==> src/rtl/nvme_qp_doorbell_arb.sv <==
// Multi-queue-pair NVMe SQ-tail / CQ-head doorbell tracker with coalescing and two round-robin issuers; optional hold timer under NVME_DB_COALESCE_TIMER_EN.
// Update in cycle N -> doorbell valid at N+2 earliest; valid/outputs held until ready, one idle cycle between doorbells; sq_push_ready drops at QDEPTH-1 in flight.
module nvme_qp_doorbell_arb #(
    parameter  int NUM_QP = 4,
    parameter  int QDEPTH = 64,
    localparam int QID_W  = (NUM_QP > 1) ? $clog2(NUM_QP) : 1,
    localparam int PTR_W  = $clog2(QDEPTH)
) (
    input  logic                        axi4_mm_clk,
    input  logic                        axi4_mm_rst_n,
    input  logic                        i_clear,
    input  logic [63:0]                 i_delay_cnt,
    input  logic [NUM_QP-1:0]           sq_push_valid,
    output logic [NUM_QP-1:0]           sq_push_ready,
    input  logic [NUM_QP-1:0]           cq_pop_valid,
    output logic                        pio_sqdb_valid,
    input  logic                        pio_sqdb_ready,
    output logic [QID_W-1:0]            pio_sqdb_qid,
    output logic [63:0]                 pio_sqdb_tail,
    output logic                        pio_cqdb_valid,
    input  logic                        pio_cqdb_ready,
    output logic [QID_W-1:0]            pio_cqdb_qid,
    output logic [63:0]                 pio_cqdb_head,
    output logic [NUM_QP*(PTR_W+1)-1:0] o_outstanding,
    output logic                        o_err_underflow
);

    typedef enum logic {ST_IDLE = 1'b0, ST_BUSY = 1'b1} st_e;

    logic [PTR_W-1:0]  r_sq_tail [NUM_QP];
    logic [PTR_W-1:0]  r_cq_head [NUM_QP];
    logic [PTR_W:0]    r_outst   [NUM_QP];
    logic [NUM_QP-1:0] r_sq_dirty, r_cq_dirty;
    logic [NUM_QP-1:0] w_push, w_pop, w_ozero;
    logic [NUM_QP-1:0] w_sq_elig, w_cq_elig, w_sq_clr, w_cq_clr;

    st_e               r_sq_st, w_sq_nxt, r_cq_st, w_cq_nxt;
    logic              w_sq_load, w_cq_load, w_sq_found, w_cq_found;
    logic [QID_W-1:0]  w_sq_pick, w_cq_pick, r_rr_sq, r_rr_cq;
    logic [QID_W-1:0]  r_sqdb_qid, r_cqdb_qid;
    logic [PTR_W-1:0]  r_sqdb_tail, r_cqdb_head;
    logic              r_err;

    // First requester at or after rr, wrapping; returns {found, qid}.
    function automatic logic [QID_W:0] rr_pick(input logic [NUM_QP-1:0] req,
                                               input logic [QID_W-1:0]  rr);
        logic             found;
        logic [QID_W-1:0] q;
        int               idx;
        found = 1'b0;
        q     = '0;
        for (int i = NUM_QP - 1; i >= 0; i--) begin
            idx = int'(rr) + i;
            if (idx >= NUM_QP) idx = idx - NUM_QP;
            if (req[idx]) begin
                found = 1'b1;
                q     = QID_W'(idx);
            end
        end
        return {found, q};
    endfunction

    function automatic logic [QID_W-1:0] rr_next(input logic [QID_W-1:0] q);
        return (q == QID_W'(NUM_QP - 1)) ? '0 : q + QID_W'(1);
    endfunction

    genvar g;
    generate
        for (g = 0; g < NUM_QP; g++) begin : g_q
            assign w_ozero[g]       = (r_outst[g] == '0);
            assign sq_push_ready[g] = (r_outst[g] < (PTR_W+1)'(QDEPTH - 1));
            assign w_push[g]        = sq_push_valid[g] & sq_push_ready[g] & ~i_clear;
            assign w_pop[g]         = cq_pop_valid[g] & ~w_ozero[g] & ~i_clear;
            assign w_sq_clr[g]      = w_sq_load & (w_sq_pick == QID_W'(g));
            assign w_cq_clr[g]      = w_cq_load & (w_cq_pick == QID_W'(g));
            assign o_outstanding[g*(PTR_W+1) +: (PTR_W+1)] = r_outst[g];

            always_ff @(posedge axi4_mm_clk or negedge axi4_mm_rst_n) begin
                if (!axi4_mm_rst_n) begin
                    r_sq_tail[g]  <= '0;
                    r_cq_head[g]  <= '0;
                    r_outst[g]    <= '0;
                    r_sq_dirty[g] <= 1'b0;
                    r_cq_dirty[g] <= 1'b0;
                end else if (i_clear) begin
                    r_sq_tail[g]  <= '0;
                    r_cq_head[g]  <= '0;
                    r_outst[g]    <= '0;
                    r_sq_dirty[g] <= 1'b0;
                    r_cq_dirty[g] <= 1'b0;
                end else begin
                    if (w_push[g]) r_sq_tail[g] <= r_sq_tail[g] + PTR_W'(1);
                    if (w_pop[g])  r_cq_head[g] <= r_cq_head[g] + PTR_W'(1);
                    if (w_push[g] && !w_pop[g])
                        r_outst[g] <= r_outst[g] + (PTR_W+1)'(1);
                    else if (!w_push[g] && w_pop[g])
                        r_outst[g] <= r_outst[g] - (PTR_W+1)'(1);
                    // A fresh update in the load cycle keeps the queue dirty.
                    if (w_push[g])        r_sq_dirty[g] <= 1'b1;
                    else if (w_sq_clr[g]) r_sq_dirty[g] <= 1'b0;
                    if (w_pop[g])         r_cq_dirty[g] <= 1'b1;
                    else if (w_cq_clr[g]) r_cq_dirty[g] <= 1'b0;
                end
            end
        end
    endgenerate

`ifdef NVME_DB_COALESCE_TIMER_EN
    logic [63:0] r_sq_tmr [NUM_QP];
    logic [63:0] r_cq_tmr [NUM_QP];
    generate
        for (g = 0; g < NUM_QP; g++) begin : g_tmr
            assign w_sq_elig[g] = r_sq_dirty[g] & ((i_delay_cnt == 64'd0) | (r_sq_tmr[g] >= i_delay_cnt));
            assign w_cq_elig[g] = r_cq_dirty[g] & ((i_delay_cnt == 64'd0) | (r_cq_tmr[g] >= i_delay_cnt));
            always_ff @(posedge axi4_mm_clk or negedge axi4_mm_rst_n) begin
                if (!axi4_mm_rst_n) begin
                    r_sq_tmr[g] <= '0;
                    r_cq_tmr[g] <= '0;
                end else begin
                    if (i_clear || !r_sq_dirty[g] || w_sq_clr[g]) r_sq_tmr[g] <= '0;
                    else if (r_sq_tmr[g] < i_delay_cnt)            r_sq_tmr[g] <= r_sq_tmr[g] + 64'd1;
                    if (i_clear || !r_cq_dirty[g] || w_cq_clr[g]) r_cq_tmr[g] <= '0;
                    else if (r_cq_tmr[g] < i_delay_cnt)            r_cq_tmr[g] <= r_cq_tmr[g] + 64'd1;
                end
            end
        end
    endgenerate
`else
    logic w_unused_delay;
    assign w_unused_delay = ^i_delay_cnt;
    assign w_sq_elig      = r_sq_dirty;
    assign w_cq_elig      = r_cq_dirty;
`endif

    assign {w_sq_found, w_sq_pick} = rr_pick(w_sq_elig, r_rr_sq);
    assign {w_cq_found, w_cq_pick} = rr_pick(w_cq_elig, r_rr_cq);

    always_comb begin
        w_sq_nxt  = r_sq_st;
        w_sq_load = 1'b0;
        case (r_sq_st)
            ST_IDLE: if (w_sq_found) begin
                w_sq_load = 1'b1;
                w_sq_nxt  = ST_BUSY;
            end
            ST_BUSY: if (pio_sqdb_ready) w_sq_nxt = ST_IDLE;
            default: w_sq_nxt = ST_IDLE;
        endcase
        if (i_clear) begin
            w_sq_nxt  = ST_IDLE;
            w_sq_load = 1'b0;
        end
    end

    always_comb begin
        w_cq_nxt  = r_cq_st;
        w_cq_load = 1'b0;
        case (r_cq_st)
            ST_IDLE: if (w_cq_found) begin
                w_cq_load = 1'b1;
                w_cq_nxt  = ST_BUSY;
            end
            ST_BUSY: if (pio_cqdb_ready) w_cq_nxt = ST_IDLE;
            default: w_cq_nxt = ST_IDLE;
        endcase
        if (i_clear) begin
            w_cq_nxt  = ST_IDLE;
            w_cq_load = 1'b0;
        end
    end

    always_ff @(posedge axi4_mm_clk or negedge axi4_mm_rst_n) begin
        if (!axi4_mm_rst_n) begin
            r_sq_st     <= ST_IDLE;
            r_cq_st     <= ST_IDLE;
            r_rr_sq     <= '0;
            r_rr_cq     <= '0;
            r_sqdb_qid  <= '0;
            r_cqdb_qid  <= '0;
            r_sqdb_tail <= '0;
            r_cqdb_head <= '0;
            r_err       <= 1'b0;
        end else begin
            r_sq_st <= w_sq_nxt;
            r_cq_st <= w_cq_nxt;
            if (i_clear) begin
                r_rr_sq     <= '0;
                r_rr_cq     <= '0;
                r_sqdb_qid  <= '0;
                r_cqdb_qid  <= '0;
                r_sqdb_tail <= '0;
                r_cqdb_head <= '0;
                r_err       <= 1'b0;
            end else begin
                if (w_sq_load) begin
                    r_sqdb_qid  <= w_sq_pick;
                    r_sqdb_tail <= r_sq_tail[w_sq_pick];
                    r_rr_sq     <= rr_next(w_sq_pick);
                end
                if (w_cq_load) begin
                    r_cqdb_qid  <= w_cq_pick;
                    r_cqdb_head <= r_cq_head[w_cq_pick];
                    r_rr_cq     <= rr_next(w_cq_pick);
                end
                if (|(cq_pop_valid & w_ozero)) r_err <= 1'b1;
            end
        end
    end

    assign pio_sqdb_valid  = (r_sq_st == ST_BUSY);
    assign pio_cqdb_valid  = (r_cq_st == ST_BUSY);
    assign pio_sqdb_qid    = r_sqdb_qid;
    assign pio_cqdb_qid    = r_cqdb_qid;
    assign pio_sqdb_tail   = 64'(r_sqdb_tail);
    assign pio_cqdb_head   = 64'(r_cqdb_head);
    assign o_err_underflow = r_err;

endmodule

==> config.mk <==
export PLATFORM = ihp-sg13g2
export DESIGN_NAME = nvme_qp_doorbell_arb
export DESIGN_NICKNAME = d
export VERILOG_FILES = /design/src/rtl/nvme_qp_doorbell_arb.sv
export SDC_FILE = /design/constraint.sdc
export NUM_CORES = 1
export LEC_CHECK = 0
export BUFFER_PORTS_ARGS = -buffer_cell sg13g2_buf_4
export CELL_PAD_IN_SITES_DETAIL_PLACEMENT = 2
export CELL_PAD_IN_SITES_GLOBAL_PLACEMENT = 2
export CORE_AREA = 18 18 199 247
export DETAILED_ROUTE_END_ITERATION = 8
export DIE_AREA = 0 0 217 265
export PLACE_DENSITY = 0.74
export SYNTH_ARGS = -nofsm -noshare
export SYNTH_HDL_FRONTEND = slang
export SYNTH_SLANG_ARGS = --single-unit
==> constraint.sdc <==
create_clock -name axi4_mm_clk -period 1.6 [get_ports axi4_mm_clk]
set_input_delay 0.08 -clock axi4_mm_clk [delete_from_list [all_inputs] [get_ports axi4_mm_clk]]
set_output_delay 0.08 -clock axi4_mm_clk [all_outputs]
set_load 0.02 [all_outputs]
==> ihp-sg13g2_excerpts/config.mk <==
# Some lines of ihp-sg13g2/config.mk
# A value set with ?= is a default, which the design's own settings replace.
export DONT_USE_CELLS += \
sg13g2_lgcp_1 \
sg13g2_sighold \
sg13g2_slgcp_1 \
sg13g2_dfrbp_2
export MIN_ROUTING_LAYER    ?= Metal2
export MAX_ROUTING_LAYER    ?= Metal5
==> ihp-sg13g2_excerpts/tech.lef <==
# Some lines of ihp-sg13g2/lef/sg13g2_tech.lef
LAYER Metal1
  TYPE ROUTING ;
  DIRECTION HORIZONTAL ;
  PITCH 0.42 ;
  WIDTH 0.16 ;
END Metal1
LAYER Metal2
  TYPE ROUTING ;
  DIRECTION VERTICAL ;
  PITCH 0.48 ;
  WIDTH 0.20 ;
END Metal2
LAYER Metal3
  TYPE ROUTING ;
  DIRECTION HORIZONTAL ;
  PITCH 0.42 ;
  WIDTH 0.20 ;
END Metal3
LAYER Metal4
  TYPE ROUTING ;
  DIRECTION VERTICAL ;
  PITCH 0.48 ;
  WIDTH 0.20 ;
END Metal4
LAYER Metal5
  TYPE ROUTING ;
  DIRECTION HORIZONTAL ;
  PITCH 0.42 ;
  WIDTH 0.20 ;
END Metal5
# Some lines of ihp-sg13g2/lef/sg13g2_stdcell.lef
SITE CoreSite
  CLASS CORE ;
  SIZE 0.48 BY 3.78 ;
END CoreSite
==> ihp-sg13g2_excerpts/setRC.tcl <==
# Some lines of ihp-sg13g2/setRC.tcl
# kohm/um and pF/um, for estimates until the routed wires are extracted.
set_layer_rc -layer Metal2 -resistance 2.53519E-03 -capacitance 1.69121E-04
set_layer_rc -layer Metal3 -resistance 1.54329E-03 -capacitance 1.82832E-04
set_layer_rc -layer Metal4 -resistance 6.31424E-04 -capacitance 1.66454E-04
set_layer_rc -layer Metal5 -resistance 6.84051E-04 -capacitance 8.57431E-05
set_wire_rc -signal -resistance 2.07259E-03 -capacitance 1.73072E-04
set_wire_rc -clock -resistance 2.48603E-03 -capacitance 1.44812E-04
==> ihp-sg13g2_excerpts/cells.lib <==
/* Parts of the Liberty data used for synthesis and timing (excerpt, values as in the source).
   Cells: for some kinds of gate, the type with the most instances after synthesis of the first run.
   Some cells of the worst setup path after layout of the first run are included. Some of that
   path's arcs have their delay table, with only the index points near the path's slews and loads.
   Where several tables fit an arc's edges, the slowest sets its delay; tables that set no delay on
   this path are left out. Other cells, attributes and tables are omitted. */
/* ihp-sg13g2/lib/sg13g2_stdcell_typ_1p20V_25C.lib */
library (sg13g2_stdcell_typ_1p20V_25C) {
  delay_model : table_lookup;
  capacitive_load_unit (1,pf);
  leakage_power_unit : "1pW";
  time_unit : "1ns";
  voltage_unit : "1V";
  nom_temperature : 25;
  nom_voltage : 1.2;
  operating_conditions (sg13g2_stdcell_typ_1p20V_25C) {
    process : 1;
    temperature : 25;
    voltage : 1.2;
  }
  lu_table_template (TIMING_DELAY_7x7ds1) {
    variable_1 : input_net_transition;
    variable_2 : total_output_net_capacitance;
  }
  cell (sg13g2_a21oi_1) {
    area : 9.072;
    pin (Y) {
      direction : "output";
      function : "!((A1*A2)+B1)";
      timing () {
        related_pin : "A1";
        timing_sense : negative_unate;
        timing_type : combinational;
        cell_fall (TIMING_DELAY_7x7ds1) {
          index_1 ("0.0966, 0.174, 0.3294");
          index_2 ("0.001, 0.0234");
          values ( \
            "0.0686326, 0.176287", \
            "0.0868663, 0.213236", \
            "0.112125, 0.271752" \
          );
        }
      }
    }
    pin (A1) {
      direction : "input";
      capacitance : 0.00301392;
    }
    pin (A2) {
      direction : "input";
      capacitance : 0.00304949;
    }
    pin (B1) {
      direction : "input";
      capacitance : 0.00287829;
    }
  }
  cell (sg13g2_buf_1) {
    area : 7.2576;
    cell_leakage_power : 110.317;
    pin (X) {
      direction : "output";
      function : "A";
      timing () {
        related_pin : "A";
        timing_sense : positive_unate;
        timing_type : combinational;
        cell_fall (TIMING_DELAY_7x7ds1) {
          index_1 ("0.0186, 0.0966");
          index_2 ("0.001, 0.0234, 0.039");
          values ( \
            "0.0526983, 0.107891, 0.142774", \
            "0.0854813, 0.142136, 0.177085" \
          );
        }
      }
    }
    pin (A) {
      direction : "input";
      capacitance : 0.00226339;
    }
  }
  cell (sg13g2_dfrbpq_1) {
    area : 48.9888;
    cell_leakage_power : 510.516;
    pin (Q) {
      direction : "output";
      function : "IQ";
      timing () {
        related_pin : "CLK";
        timing_sense : non_unate;
        timing_type : rising_edge;
        cell_fall (TIMING_DELAY_7x7ds1) {
          index_1 ("0.0186, 0.0966, 0.174");
          index_2 ("0.001, 0.0234");
          values ( \
            "0.154285, 0.209118", \
            "0.191894, 0.246853", \
            "0.217177, 0.272107" \
          );
        }
      }
    }
    pin (CLK) {
      direction : "input";
      capacitance : 0.00276968;
    }
    pin (D) {
      direction : "input";
      capacitance : 0.00141962;
    }
    pin (RESET_B) {
      direction : "input";
      capacitance : 0.00508666;
    }
    ff (IQ,IQN) {
      clear : "RESET_B'";
      clocked_on : "CLK";
      next_state : "D";
    }
  }
  cell (sg13g2_mux2_1) {
    area : 18.144;
    pin (X) {
      direction : "output";
      function : "(!S*A0)+(S*A1)";
      timing () {
        related_pin : "S";
        timing_sense : negative_unate;
        timing_type : combinational;
        when : "(A0 * !A1)";
        cell_fall (TIMING_DELAY_7x7ds1) {
          index_1 ("0.0186, 0.0966, 0.174");
          index_2 ("0.001, 0.0234");
          values ( \
            "0.138607, 0.204684", \
            "0.171992, 0.237997", \
            "0.193266, 0.259153" \
          );
        }
      }
    }
    pin (A0) {
      direction : "input";
      capacitance : 0.00278055;
    }
    pin (A1) {
      direction : "input";
      capacitance : 0.00288461;
    }
    pin (S) {
      direction : "input";
      capacitance : 0.00505031;
    }
  }
  cell (sg13g2_nand2_1) {
    area : 7.2576;
    cell_leakage_power : 81.2456;
    pin (Y) {
      direction : "output";
      function : "!(A*B)";
      timing () {
        related_pin : "B";
        timing_sense : negative_unate;
        timing_type : combinational;
        cell_fall (TIMING_DELAY_7x7ds1) {
          index_1 ("0.0186, 0.0966");
          index_2 ("0.001, 0.0234, 0.039");
          values ( \
            "0.0350609, 0.128175, 0.191859", \
            "0.0596944, 0.16506, 0.229528" \
          );
        }
      }
    }
    pin (A) {
      direction : "input";
      capacitance : 0.00288593;
    }
    pin (B) {
      direction : "input";
      capacitance : 0.00297812;
    }
  }
  cell (sg13g2_nor2_1) {
    area : 7.2576;
    cell_leakage_power : 82.9235;
    pin (Y) {
      direction : "output";
      function : "!(A+B)";
    }
    pin (A) {
      direction : "input";
      capacitance : 0.00304068;
    }
    pin (B) {
      direction : "input";
      capacitance : 0.00291906;
    }
  }
  cell (sg13g2_nor3_2) {
    area : 16.3296;
    pin (Y) {
      direction : "output";
      function : "!(A+B+C)";
      timing () {
        related_pin : "C";
        timing_sense : negative_unate;
        timing_type : combinational;
        cell_rise (TIMING_DELAY_7x7ds1) {
          index_1 ("0.0966, 0.174, 0.3294");
          index_2 ("0.001, 0.0468");
          values ( \
            "0.0695274, 0.282839", \
            "0.0837911, 0.313448", \
            "0.103388, 0.372808" \
          );
        }
      }
    }
    pin (A) {
      direction : "input";
      capacitance : 0.00575969;
    }
    pin (B) {
      direction : "input";
      capacitance : 0.0057518;
    }
    pin (C) {
      direction : "input";
      capacitance : 0.00557185;
    }
  }
}
* The excerpt's cells in the synthesized netlist of the first run
Cells by type:
- buf_1 | number 131, area 950.7 um2
- dfrbpq_1 | number 107, area 5241.8 um2
- nor2_1 | number 74, area 537.1 um2
- nand2_1 | number 61, area 442.7 um2
- a21oi_1 | number 53, area 480.8 um2
- mux2_1 | number 12, area 217.7 um2
- nor3_2 | number 5, area 81.6 um2
- types not in the excerpt (33) | number 293, area 3743.0 um2
- total | number 736, area 11695.5 um2

* Worst setup path after layout of the first run, arc by arc
With extracted wires. A load is pins plus wire; the timer also models wire resistance, so a delay can differ from the table's value at that load.
Launch: kind reg2reg, clock arrival at the launching flip-flop 0.2972 ns
Arc by arc:
- dfrbpq_1 | pins CLK -> Q, edges rise -> fall, wire delay to the input 0.0000 ns, input transition 0.0299 ns, fanout 2, output load 0.0095 pF, arc delay 0.1806 ns, arrival at the output 0.4778 ns
- buf_1 | pins A -> X, edges fall -> fall, wire delay to the input 0.0000 ns, input transition 0.0379 ns, fanout 7, output load 0.0326 pF, arc delay 0.1367 ns, arrival at the output 0.6146 ns
- nor3_1 | pins A -> Y, edges fall -> rise, wire delay to the input 0.0004 ns, input transition 0.1066 ns, fanout 1, output load 0.0064 pF, arc delay 0.1525 ns, arrival at the output 0.7675 ns
- a21oi_1 | pins A1 -> Y, edges rise -> fall, wire delay to the input 0.0001 ns, input transition 0.1225 ns, fanout 2, output load 0.0121 pF, arc delay 0.1310 ns, arrival at the output 0.8985 ns
- nor3_2 | pins C -> Y, edges fall -> rise, wire delay to the input 0.0001 ns, input transition 0.0999 ns, fanout 7, output load 0.0368 pF, arc delay 0.2369 ns, arrival at the output 1.1355 ns
- buf_1 | pins A -> X, edges rise -> rise, wire delay to the input 0.0005 ns, input transition 0.2601 ns, fanout 3, output load 0.0162 pF, arc delay 0.1662 ns, arrival at the output 1.3022 ns
- nand2_1 | pins B -> Y, edges rise -> fall, wire delay to the input 0.0002 ns, input transition 0.0778 ns, fanout 1, output load 0.0042 pF, arc delay 0.0686 ns, arrival at the output 1.3710 ns
- a21oi_1 | pins A1 -> Y, edges fall -> rise, wire delay to the input 0.0000 ns, input transition 0.0543 ns, fanout 1, output load 0.0107 pF, arc delay 0.1168 ns, arrival at the output 1.4878 ns
- mux2_1 | pins S -> X, edges rise -> fall, wire delay to the input 0.0002 ns, input transition 0.1181 ns, fanout 1, output load 0.0027 pF, arc delay 0.1828 ns, arrival at the output 1.6708 ns
End of the path: arrival 1.6708 ns, required time 1.7817 ns, path slack 0.1108 ns

==> results of run 1 <==
worst max-delay path: cells and delay by family, from the launching register on:
kind	cells	cell delay [ns]
compound gates	2	0.25
buf+inv	2	0.31
mux	1	0.18
flops	1	0.18
simple gates	3	0.46
kinds of logic (layout without fill, tap and decap cells):
logic type      after synthesis  after routing  synth area share
compound gates               98             98           0.08407
xor+xnor                     63             63           0.07819
buf+inv                     175            174            0.1252
flops                       107            107            0.4482
mux                          25             25           0.05942
other cells                   1            116         0.0006205
simple gates                267            267            0.2043
sequential cells by signal, indices dropped and copies added (netlist names):
name             flops
r_sqdb_tail          6
pio_cqdb_qid         2
r_sq_tail           24
r_cqdb_head          6
r_sq_dirty           4
pio_cqdb_valid       1
r_cq_head           24
r_rr_sq              2
o_err_underflow      1
o_outstanding       28
pio_sqdb_qid         2
pio_sqdb_valid       1
r_rr_cq              2
r_cq_dirty           4
through the flow:
stage / total power [mW] / util / instances / setup WS, ns / instance area [µm²]
finish: 10.41 / 0.3277 / 850 / 0.1108 / 13410
CTS: 10.50 / 0.3277 / 850 / 0.1310 / 13410
detailed placement: 8.161 / 0.3079 / 826 / 0.1456 / 12600
global route: 10.95 / 0.3277 / 850 / 0.005397 / 13410
global placement: 8.078 / 0.3079 / 826 / 0.1756 / 12600
floorplan: 7.345 / - / 851 / 0.1861 / 12530
routing by layer:
metal   vias up  track usage  part of all wire
Metal1     2566            -                 -
Metal2     2230       0.1530              0.56
Metal3       29      0.09062              0.44
Metal4        0            0            0.0047
Metal5        -            0                 0
cell usage in the layout, fill, tap and decap left out, drive strengths merged, types with 22 or more instances in the layout:
cell type / netlist / final
buf: 158 / 150
xor2: 43 / 43
inv: 17 / 22
dfrbpq: 107 / 107
nand3: 25 / 25
o21ai: 24 / 24
nand2: 61 / 61
a21oi: 61 / 61
tielo: 1 / 116
nor2: 76 / 76
power groups by stage:
stage               clock [mW]  combinational [mW]  sequential, mW
global route              2.43                3.72            4.80
finish                    2.29                3.40            4.73
CTS                       2.34                3.43            4.74
global placement             0                3.33            4.75
detailed placement           0                3.39            4.77
floorplan                    0                2.58            4.77
final cells by class:
| class | instances | area [µm²] |
|---|---|---|
| repair buffers | 135 | 1477 |
| clock inverters | 5 | 27.22 |
| tie cells | 116 | 841.9 |
| clock buffers | 17 | 749.3 |
| inverters | 17 | 92.53 |
| fillers | 2860 | 27520 |
| flip-flops and latches | 107 | 5242 |
| multi-input cells | 453 | 4982 |
path summary, 6_finish.rpt:
kind                                   from  slack, ns  depth (start not counted)               end
max reg2reg                o_outstanding[3]       0.11                          8  o_outstanding[4]
min reg2reg                 pio_cqdb_qid[1]       0.30                          2   pio_cqdb_qid[1]
max                        o_outstanding[3]       0.11                          8  o_outstanding[4]
min                          pio_sqdb_ready       0.03                          3    pio_sqdb_valid
max in group asynchronous     axi4_mm_rst_n       0.70                          4    pio_cqdb_valid
min in group asynchronous     axi4_mm_rst_n       0.37                          2  o_outstanding[9]
==> impl_metrics.env, run 1 <==
export IMPL_power_frac_comb=0.326
export IMPL_grt_overflow=0
export IMPL_cts_buffers=17
export IMPL_drive_gt1_frac=0.1247
export IMPL_drt_first_pass_iters=4
export IMPL_fmax_mhz=671.5
export IMPL_synth_area_per_cell_um2=15.89
export IMPL_ctsResizeCount=0
export IMPL_fin_crit_ns=1.489
export IMPL_dieArea_mm2=0.05751
export IMPL_drt_metal2_wl_mm=14.17
export IMPL_synth_seq_area_share=0.4482
export IMPL_internal_power_mw=7.433
export IMPL_avgRoutedWirePerCell_um=29.86
export IMPL_rsz0062_at_grt="false"
export IMPL_cts_sinks=107
export IMPL_yosysMostFrequentCell="buf_1"
export IMPL_final_hold_viol_count=0
export IMPL_grt_max_degree=17
export IMPL_antenna_cells=0
export IMPL_io_pins=244
export IMPL_io_buffers=63
export IMPL_synth_seq_cells=107
export IMPL_required_ns=1.78
export IMPL_antenna_left=0
export IMPL_synth_flop_cell="dfrbpq_1"
export IMPL_rows=60
export IMPL_critPathCaptureType="register"
export IMPL_tap_cells=0
export IMPL_crit_arrival_ns=1.67
export IMPL_drc=0
export IMPL_setup_violations=0
export IMPL_ys_warn_count=1
export IMPL_cts_tree="built"
export IMPL_vdd_drop_max_v=0.008005
export IMPL_synthToLayoutAreaGrowth_pct=14.68
export IMPL_clockRootBuffer="buf_8"
export IMPL_fin_nets=924
export IMPL_critPathKind="register to register"
export IMPL_clockBufferDepth=2
export IMPL_failed_checks="fanout limit"
export IMPL_grt_antenna_before_repair=0
export IMPL_setup_tns_ns=0
export IMPL_switching_share=0.2860
export IMPL_power_share_sequential=0.454
export IMPL_relSlewSlack=0.8553
export IMPL_synth_area_leader_cell="dfrbpq_1"
export IMPL_hold_buffers=2
export IMPL_power_density_mw_per_mm2=776.4
export IMPL_outcome="finished, violations left"
export IMPL_route_metal4_wl_um=120
export IMPL_p_sw_mw=2.978
export IMPL_cp_slowest_cell="nor3_2"
export IMPL_ys_types=40
export IMPL_fp_dieH_um=265
export IMPL_netlist_area_mm2=0.01170
export IMPL_via_count=4825
export IMPL_fin_crit_sh=0.9307
export IMPL_cts_setup_buffers=0
export IMPL_drt_initial_drc_count=178
export IMPL_hold_slack_ns=0.03197
export IMPL_grt_usage=0.05903
export IMPL_max_stage_delay_ns=0.24
export IMPL_synth_common_cells="buf_1 (131), dfrbpq_1 (107), nor2_1 (74), nand2_1 (61), a21oi_1 (53)"
export IMPL_dp_hpwl_mm=20.58
export IMPL_gp_congestion=0.5474
export IMPL_drv_slew=0
export IMPL_die_width_um=217
export IMPL_leakage_nw=1752
export IMPL_cp_cell_sequence="buf_1 -> nor3_1 -> a21oi_1 -> nor3_2 -> buf_1 -> nand2_1 -> a21oi_1 -> mux2_1"
export IMPL_grt_pass1_vias=5520
export IMPL_syn_inst=736
export IMPL_min_path_type="primary input to register"
export IMPL_coreArea_mm2=0.04093
export IMPL_synth_area_leaders="dfrbpq_1 (45%), buf_1 (8.1%), xor2_1 (5.3%)"
export IMPL_htree_levels=4
export IMPL_fanout_violations=1
export IMPL_synth_top_area_frac=0.4482
export IMPL_wl_metal3_mm=11.09
export IMPL_pwr_share_clk=0.220
export IMPL_start_util=0.2857
export IMPL_skew_ns=0.006726
export IMPL_cp_max_fo=7
export IMPL_grt_pass1_wl_mm=39.42
export IMPL_drt_total_wl_mm=25.38
export IMPL_startpoint_type="register"
export IMPL_path_clk_slew_ns=0.03
export IMPL_avgViaCountPerCell=5.676
export IMPL_drv_cap=0
export IMPL_worst_slew_pin_slew_ns=0.3627
export IMPL_clock_latency_ns=0.30
Power figures use the tool's default switching activity.
==> run 2, diff against run 1 <==
==> config.mk (replaced) <==
export PLATFORM = ihp-sg13g2
export DESIGN_NAME = nvme_qp_doorbell_arb
export DESIGN_NICKNAME = d
export VERILOG_FILES = /design/src/rtl/nvme_qp_doorbell_arb.sv
export SDC_FILE = /design/constraint.sdc
export NUM_CORES = 1
export LEC_CHECK = 0
export CELL_PAD_IN_SITES_DETAIL_PLACEMENT = 2
export CELL_PAD_IN_SITES_GLOBAL_PLACEMENT = 2
export CORE_AREA = 18 18 169 209
export DETAILED_ROUTE_END_ITERATION = 8
export DIE_AREA = 0 0 187 227
export DONT_BUFFER_PORTS = 1
export PLACE_DENSITY = 0.86
export SYNTH_ARGS = -nofsm -noshare
export SYNTH_HDL_FRONTEND = slang
export SYNTH_SLANG_ARGS = --single-unit
==> constraint.sdc (replaced) <==
create_clock -name axi4_mm_clk -period 1.8 [get_ports axi4_mm_clk]
set_input_delay 0.09 -clock axi4_mm_clk [delete_from_list [all_inputs] [get_ports axi4_mm_clk]]
set_output_delay 0.09 -clock axi4_mm_clk [all_outputs]
set_load 0.02 [all_outputs]
==> impl_metrics.env, run 2 (synthesis results as in run 1) <==
export IMPL_clockBufferDepth=2
export IMPL_rsz0062_at_grt="false"
export IMPL_relSlewSlack=0.8339
export IMPL_fin_util=0.4494
export IMPL_rows=50
export IMPL_power_density_mw_per_mm2=715.7
export IMPL_mostFrequentLayoutCell="tielo"
export IMPL_grt_pass1_wl_mm=39.20
export IMPL_drc=0
export IMPL_largest_register_ffs=28
export IMPL_dp_hpwl_mm=18.24
export IMPL_avgRoutedWirePerCell_um=33.82
export IMPL_setup_violations=0
export IMPL_leakage_nw=1025
export IMPL_fmax_mhz=586.4
export IMPL_fin_nets=871
export IMPL_io_buffers=0
export IMPL_place_ws_ns=0.2340
export IMPL_worst_slew_pin_slew_ns=0.4166
export IMPL_synthToLayoutAreaGrowth_pct=9.448
export IMPL_path_clk_slew_ns=0.03
export IMPL_cp_max_fo=8
export IMPL_grt_antenna_before_repair=0
export IMPL_coreArea_mm2=0.02849
export IMPL_startpoint_type="register"
export IMPL_io_pins=244
export IMPL_required_ns=1.98
export IMPL_final_area_mm2=0.01280
export IMPL_drt_first_pass_iters=4
export IMPL_dieArea_mm2=0.04245
export IMPL_setup_tns_ns=0
export IMPL_drt_total_wl_mm=26.95
export IMPL_die_width_um=187
export IMPL_critPathCaptureType="register"
export IMPL_setup_ws_ns=0.09457
export IMPL_gp_congestion=0.5832
export IMPL_fp_dieH_um=227
export IMPL_grt_overflow=0
export IMPL_start_util=0.4106
export IMPL_cts_buffers=17
export IMPL_drt_initial_drc_count=273
export IMPL_place_area_mm2=0.01136
export IMPL_htree_levels=4
export IMPL_outcome="finished, violations left"
export IMPL_grt_usage=0.08114
export IMPL_clockRootBuffer="buf_8"
export IMPL_drv_slew=0
export IMPL_min_path_type="primary input to asynchronous set/reset pin"
export IMPL_grt_pass1_vias=5202
export IMPL_final_hold_viol_count=91
export IMPL_crit_arrival_ns=1.89
export IMPL_antenna_cells=0
export IMPL_critPathKind="register to register"
export IMPL_clock_latency_ns=0.30
export IMPL_antenna_left=0
export IMPL_fanout_violations=1
export IMPL_cts_sinks=107
export IMPL_failed_checks="hold timing, fanout limit"
export IMPL_skew_ns=0.007084
export IMPL_fin_crit_sh=0.9475
export IMPL_fin_crit_ns=1.705
export IMPL_drive_gt1_frac=0.05521
export IMPL_via_count=4945
export IMPL_nFillCells=1839
export IMPL_grt_max_degree=93
export IMPL_hold_slack_ns=-0.07847
export IMPL_drv_cap=0
export IMPL_tap_cells=0
export IMPL_layout_common_cells="tielo (116), dfrbpq_1 (105), nor2_1 (74)"
export IMPL_avgViaCountPerCell=6.205
export IMPL_cts_tree="built"
export IMPL_vdd_drop_max_v=0.008383
run 2: critical path, stage by stage, from the launching register on:
cell,delay (ns)
dfrbpq_1,0.18
buf_2,0.13
and4_1,0.14
a21oi_2,0.21
and4_1,0.30
nand2_1,0.10
xor2_1,0.12
nor2_1,0.06
dlygate4sd3_1,0.36
run 2: area by class of cell:
class / instances / area [µm²] / share of cell area
Clock inverter: 5 / 27.22 / 0.002126
Tie cell: 116 / 841.9 / 0.06577
Inverter: 17 / 92.53 / 0.007229
Sequential cell: 107 / 5245 / 0.4098
Clock buffer: 17 / 749.3 / 0.05854
Timing Repair Buffer: 82 / 851.0 / 0.06648
Multi-Input combinational cell: 453 / 4993 / 0.3901
run 2: path summary, 6_finish.rpt:
| kind | depth (start not counted) | slack, ns | start | end |
|---|---|---|---|---|
| setup / recovery | 8 | 0.09 | o_outstanding[9] | r_sq_tail[16] |
| hold / removal | 0 | -0.08 | axi4_mm_rst_n | o_outstanding[11] |
| setup reg to reg | 8 | 0.09 | o_outstanding[9] | r_sq_tail[16] |
| hold reg to reg | 2 | 0.34 | r_sq_tail[11] | r_sq_tail[11] |
| max in group asynchronous | 3 | 0.85 | axi4_mm_rst_n | o_outstanding[1] |
| min in group axi4_mm_clk | 3 | 0.05 | cq_pop_valid[3] | o_outstanding[26] |
run 2: power by group:
part	total (mW)	switching, mW	internal (mW)
Clock	2.05	0.710	1.34
Combinational	2.78	1.46	1.32
Sequential	4.33	0.499	3.83
run 2: repair_timing:
item | 4_1_cts | 5_1_grt
setup buffers | 0 | 13
endpoints found under the hold margin | 118 | 0
endpoints found under the setup margin | 0 | 9
hold buffers | 27 | 0
gates resized for setup | 0 | 6
run 2: stage by stage:
step | cells | hold slack, ns | power (mW)
floorplan | 851 | 0.1870 | 6.528
global placement | 721 | 0.1982 | 6.665
detailed placement | 721 | 0.2133 | 6.830
CTS | 770 | 0.03203 | 9.088
global route | 797 | 0.03418 | 9.576
finish | 797 | -0.07847 | 9.161
run 2: per-layer routing:
layer,share of wire,wire [µm],track usage,up-vias
Metal5,0,0,0,-
Metal4,0.016,439,0.001236,0
Metal1,-,-,-,2450
Metal2,0.54,14450,0.2059,2425
Metal3,0.45,12070,0.1250,70
==> run 3, diff against run 2 <==
--- a/config.mk
+++ b/config.mk
@@ -7,9 +7,9 @@
 export LEC_CHECK = 0
 export CELL_PAD_IN_SITES_DETAIL_PLACEMENT = 2
 export CELL_PAD_IN_SITES_GLOBAL_PLACEMENT = 2
-export CORE_AREA = 18 18 169 209
+export CORE_AREA = 18 18 186 189
 export DETAILED_ROUTE_END_ITERATION = 8
-export DIE_AREA = 0 0 187 227
+export DIE_AREA = 0 0 204 207
 export DONT_BUFFER_PORTS = 1
 export PLACE_DENSITY = 0.86
 export SYNTH_ARGS = -nofsm -noshare
==> impl_metrics.env, run 3 (synthesis results as in run 1) <==
export IMPL_outcome="finished, violations left"
export IMPL_failed_checks="hold timing, fanout limit"
export IMPL_cp_slowest_cell="dlygate4sd3_1"
export IMPL_drive_gt1_frac=0.05808
export IMPL_grt_pass1_wl_mm=40.95
export IMPL_critical_path_startpoint="o_outstanding[25]"
export IMPL_tap_cells=0
export IMPL_crit_arrival_ns=1.91
export IMPL_io_pins=244
export IMPL_required_ns=1.98
export IMPL_rsz0062_at_grt="false"
export IMPL_r2r_start="o_outstanding[25]"
export IMPL_fin_nets=866
export IMPL_worst_slew_pin_slew_ns=0.2917
export IMPL_avgRoutedWirePerCell_um=35.66
export IMPL_min_path_type="primary input to asynchronous set/reset pin"
export IMPL_dieArea_mm2=0.04223
export IMPL_critPathCaptureType="register"
export IMPL_antenna_cells=0
export IMPL_crit_buf_inv=2
export IMPL_drt_first_pass_iters=4
export IMPL_cts_buffers=17
export IMPL_antenna_left=0
export IMPL_rows=45
export IMPL_clockBufferDepth=2
export IMPL_coreArea_mm2=0.02850
export IMPL_via_count=4915
export IMPL_fp_dieH_um=207
export IMPL_placedCellCount=721
export IMPL_path_clk_slew_ns=0.03
export IMPL_gp_congestion=0.6178
export IMPL_grt_max_degree=92
export IMPL_cts_sinks=107
export IMPL_drt_total_wl_mm=28.24
export IMPL_leakage_nw=1031
export IMPL_hold_slack_ns=-0.08352
export IMPL_dp_hpwl_mm=18.81
export IMPL_largest_register_ffs=28
export IMPL_drv_slew=0
export IMPL_cts_tree="built"
export IMPL_fin_util=0.4479
export IMPL_drv_cap=0
export IMPL_mostFrequentLayoutCell="tielo"
export IMPL_fmax_mhz=579.8
export IMPL_htree_levels=4
export IMPL_max_stage_delay_ns=0.37
export IMPL_setup_ws_ns=0.07535
export IMPL_layout_common_cells="tielo (116), dfrbpq_1 (105), nor2_1 (74)"
export IMPL_drt_initial_drc_count=247
export IMPL_setup_violations=0
export IMPL_drc=0
export IMPL_die_width_um=204
export IMPL_cp_max_fo=7
export IMPL_final_area_mm2=0.01276
export IMPL_cp_cell_sequence="nor3_2 -> nand3b_1 -> and2_1 -> buf_1 -> nand4_1 -> xor2_1 -> nor2_1 -> dlygate4sd3_1"
export IMPL_io_buffers=0
export IMPL_startpoint_type="register"
export IMPL_fanout_violations=1
export IMPL_grt_overflow=0
export IMPL_path_delay_family="simple AND/OR/NAND/NOR gates"
export IMPL_setup_tns_ns=0
export IMPL_grt_antenna_before_repair=0
export IMPL_fin_crit_sh=0.9581
export IMPL_instances_no_fill=792
export IMPL_avgViaCountPerCell=6.206
export IMPL_vdd_drop_max_v=0.006708
export IMPL_grt_pass1_vias=5312
export IMPL_final_hold_viol_count=88
export IMPL_start_util=0.4104
export IMPL_skew_ns=0.006952
export IMPL_power_density_mw_per_mm2=714.5
export IMPL_relSlewSlack=0.8836
export IMPL_critPathKind="register to register"
export IMPL_grt_usage=0.08642
export IMPL_place_ws_ns=0.2649
export IMPL_nFillCells=1825
export IMPL_fin_crit_ns=1.725
export IMPL_synthToLayoutAreaGrowth_pct=9.137
export IMPL_clockRootBuffer="buf_8"
export IMPL_place_area_mm2=0.01136
export IMPL_clock_latency_ns=0.30
==> run 3: cell count changes in the layout (fill, tap and decap cells not counted) <==
cell,change
buf_1,-7
buf_2,+3
a21oi_1,-1
a21oi_2,+1
buf_4,-1
nor2b_1,+1
nor2b_2,-1
==> run 3: through the flow <==
| stage | hold WS (ns) | power [mW] |
|---|---|---|
| after floorplan | 0.1870 | 6.528 |
| after global placement | 0.2077 | 6.687 |
| after detailed placement | 0.2365 | 6.851 |
| after global routing | 0.003758 | 9.547 |
| final | -0.08352 | 9.120 |
| after CTS | 0.002696 | 9.049 |
==> run 3: power by group <==
| group | total (mW) | internal, mW | switching [mW] |
|---|---|---|---|
| registers | 4.33 | 3.83 | 0.494 |
| logic | 2.75 | 1.26 | 1.49 |
| clock network | 2.04 | 1.34 | 0.702 |
==> run 3: worst paths after layout <==
check,endpoint,slack [ns],cells after the start
max in group asynchronous,r_rr_sq[1],0.92,3
setup / recovery,r_cq_head[5],0.08,8
hold / removal,r_sq_dirty[1],-0.08,0
hold reg to reg,r_sq_tail[5],0.34,2
setup reg to reg,r_cq_head[5],0.08,8
min in group axi4_mm_clk,o_outstanding[26],0.03,3
==> run 3: cell type report <==
type,count,area (µm²),area share
sequential,107,5245,0.4109
multi-input combinational,453,4995,0.3913
tie,116,841.9,0.06596
timing repair buffer,77,812.9,0.06368
clock buffer,17,749.3,0.05871
inverter,17,92.53,0.007249
clock inverter,5,27.22,0.002132
==> run 3: timing repair <==
item                       4_1_cts  5_1_grt
hold endpoints to repair       118        3
hold buffers                    25        2
setup buffers                    0        6
resized for setup                0        9
setup endpoints to repair        0       11
==> run 3: per-layer routing <==
metal,part of all wire,vias up,wire length (µm),global-route usage
Metal3,0.44,62,12540,0.1307
Metal4,0.018,2,518,0.0005383
Metal5,0.00099,-,28,0
Metal1,-,2436,-,-
Metal2,0.54,2415,15160,0.2265
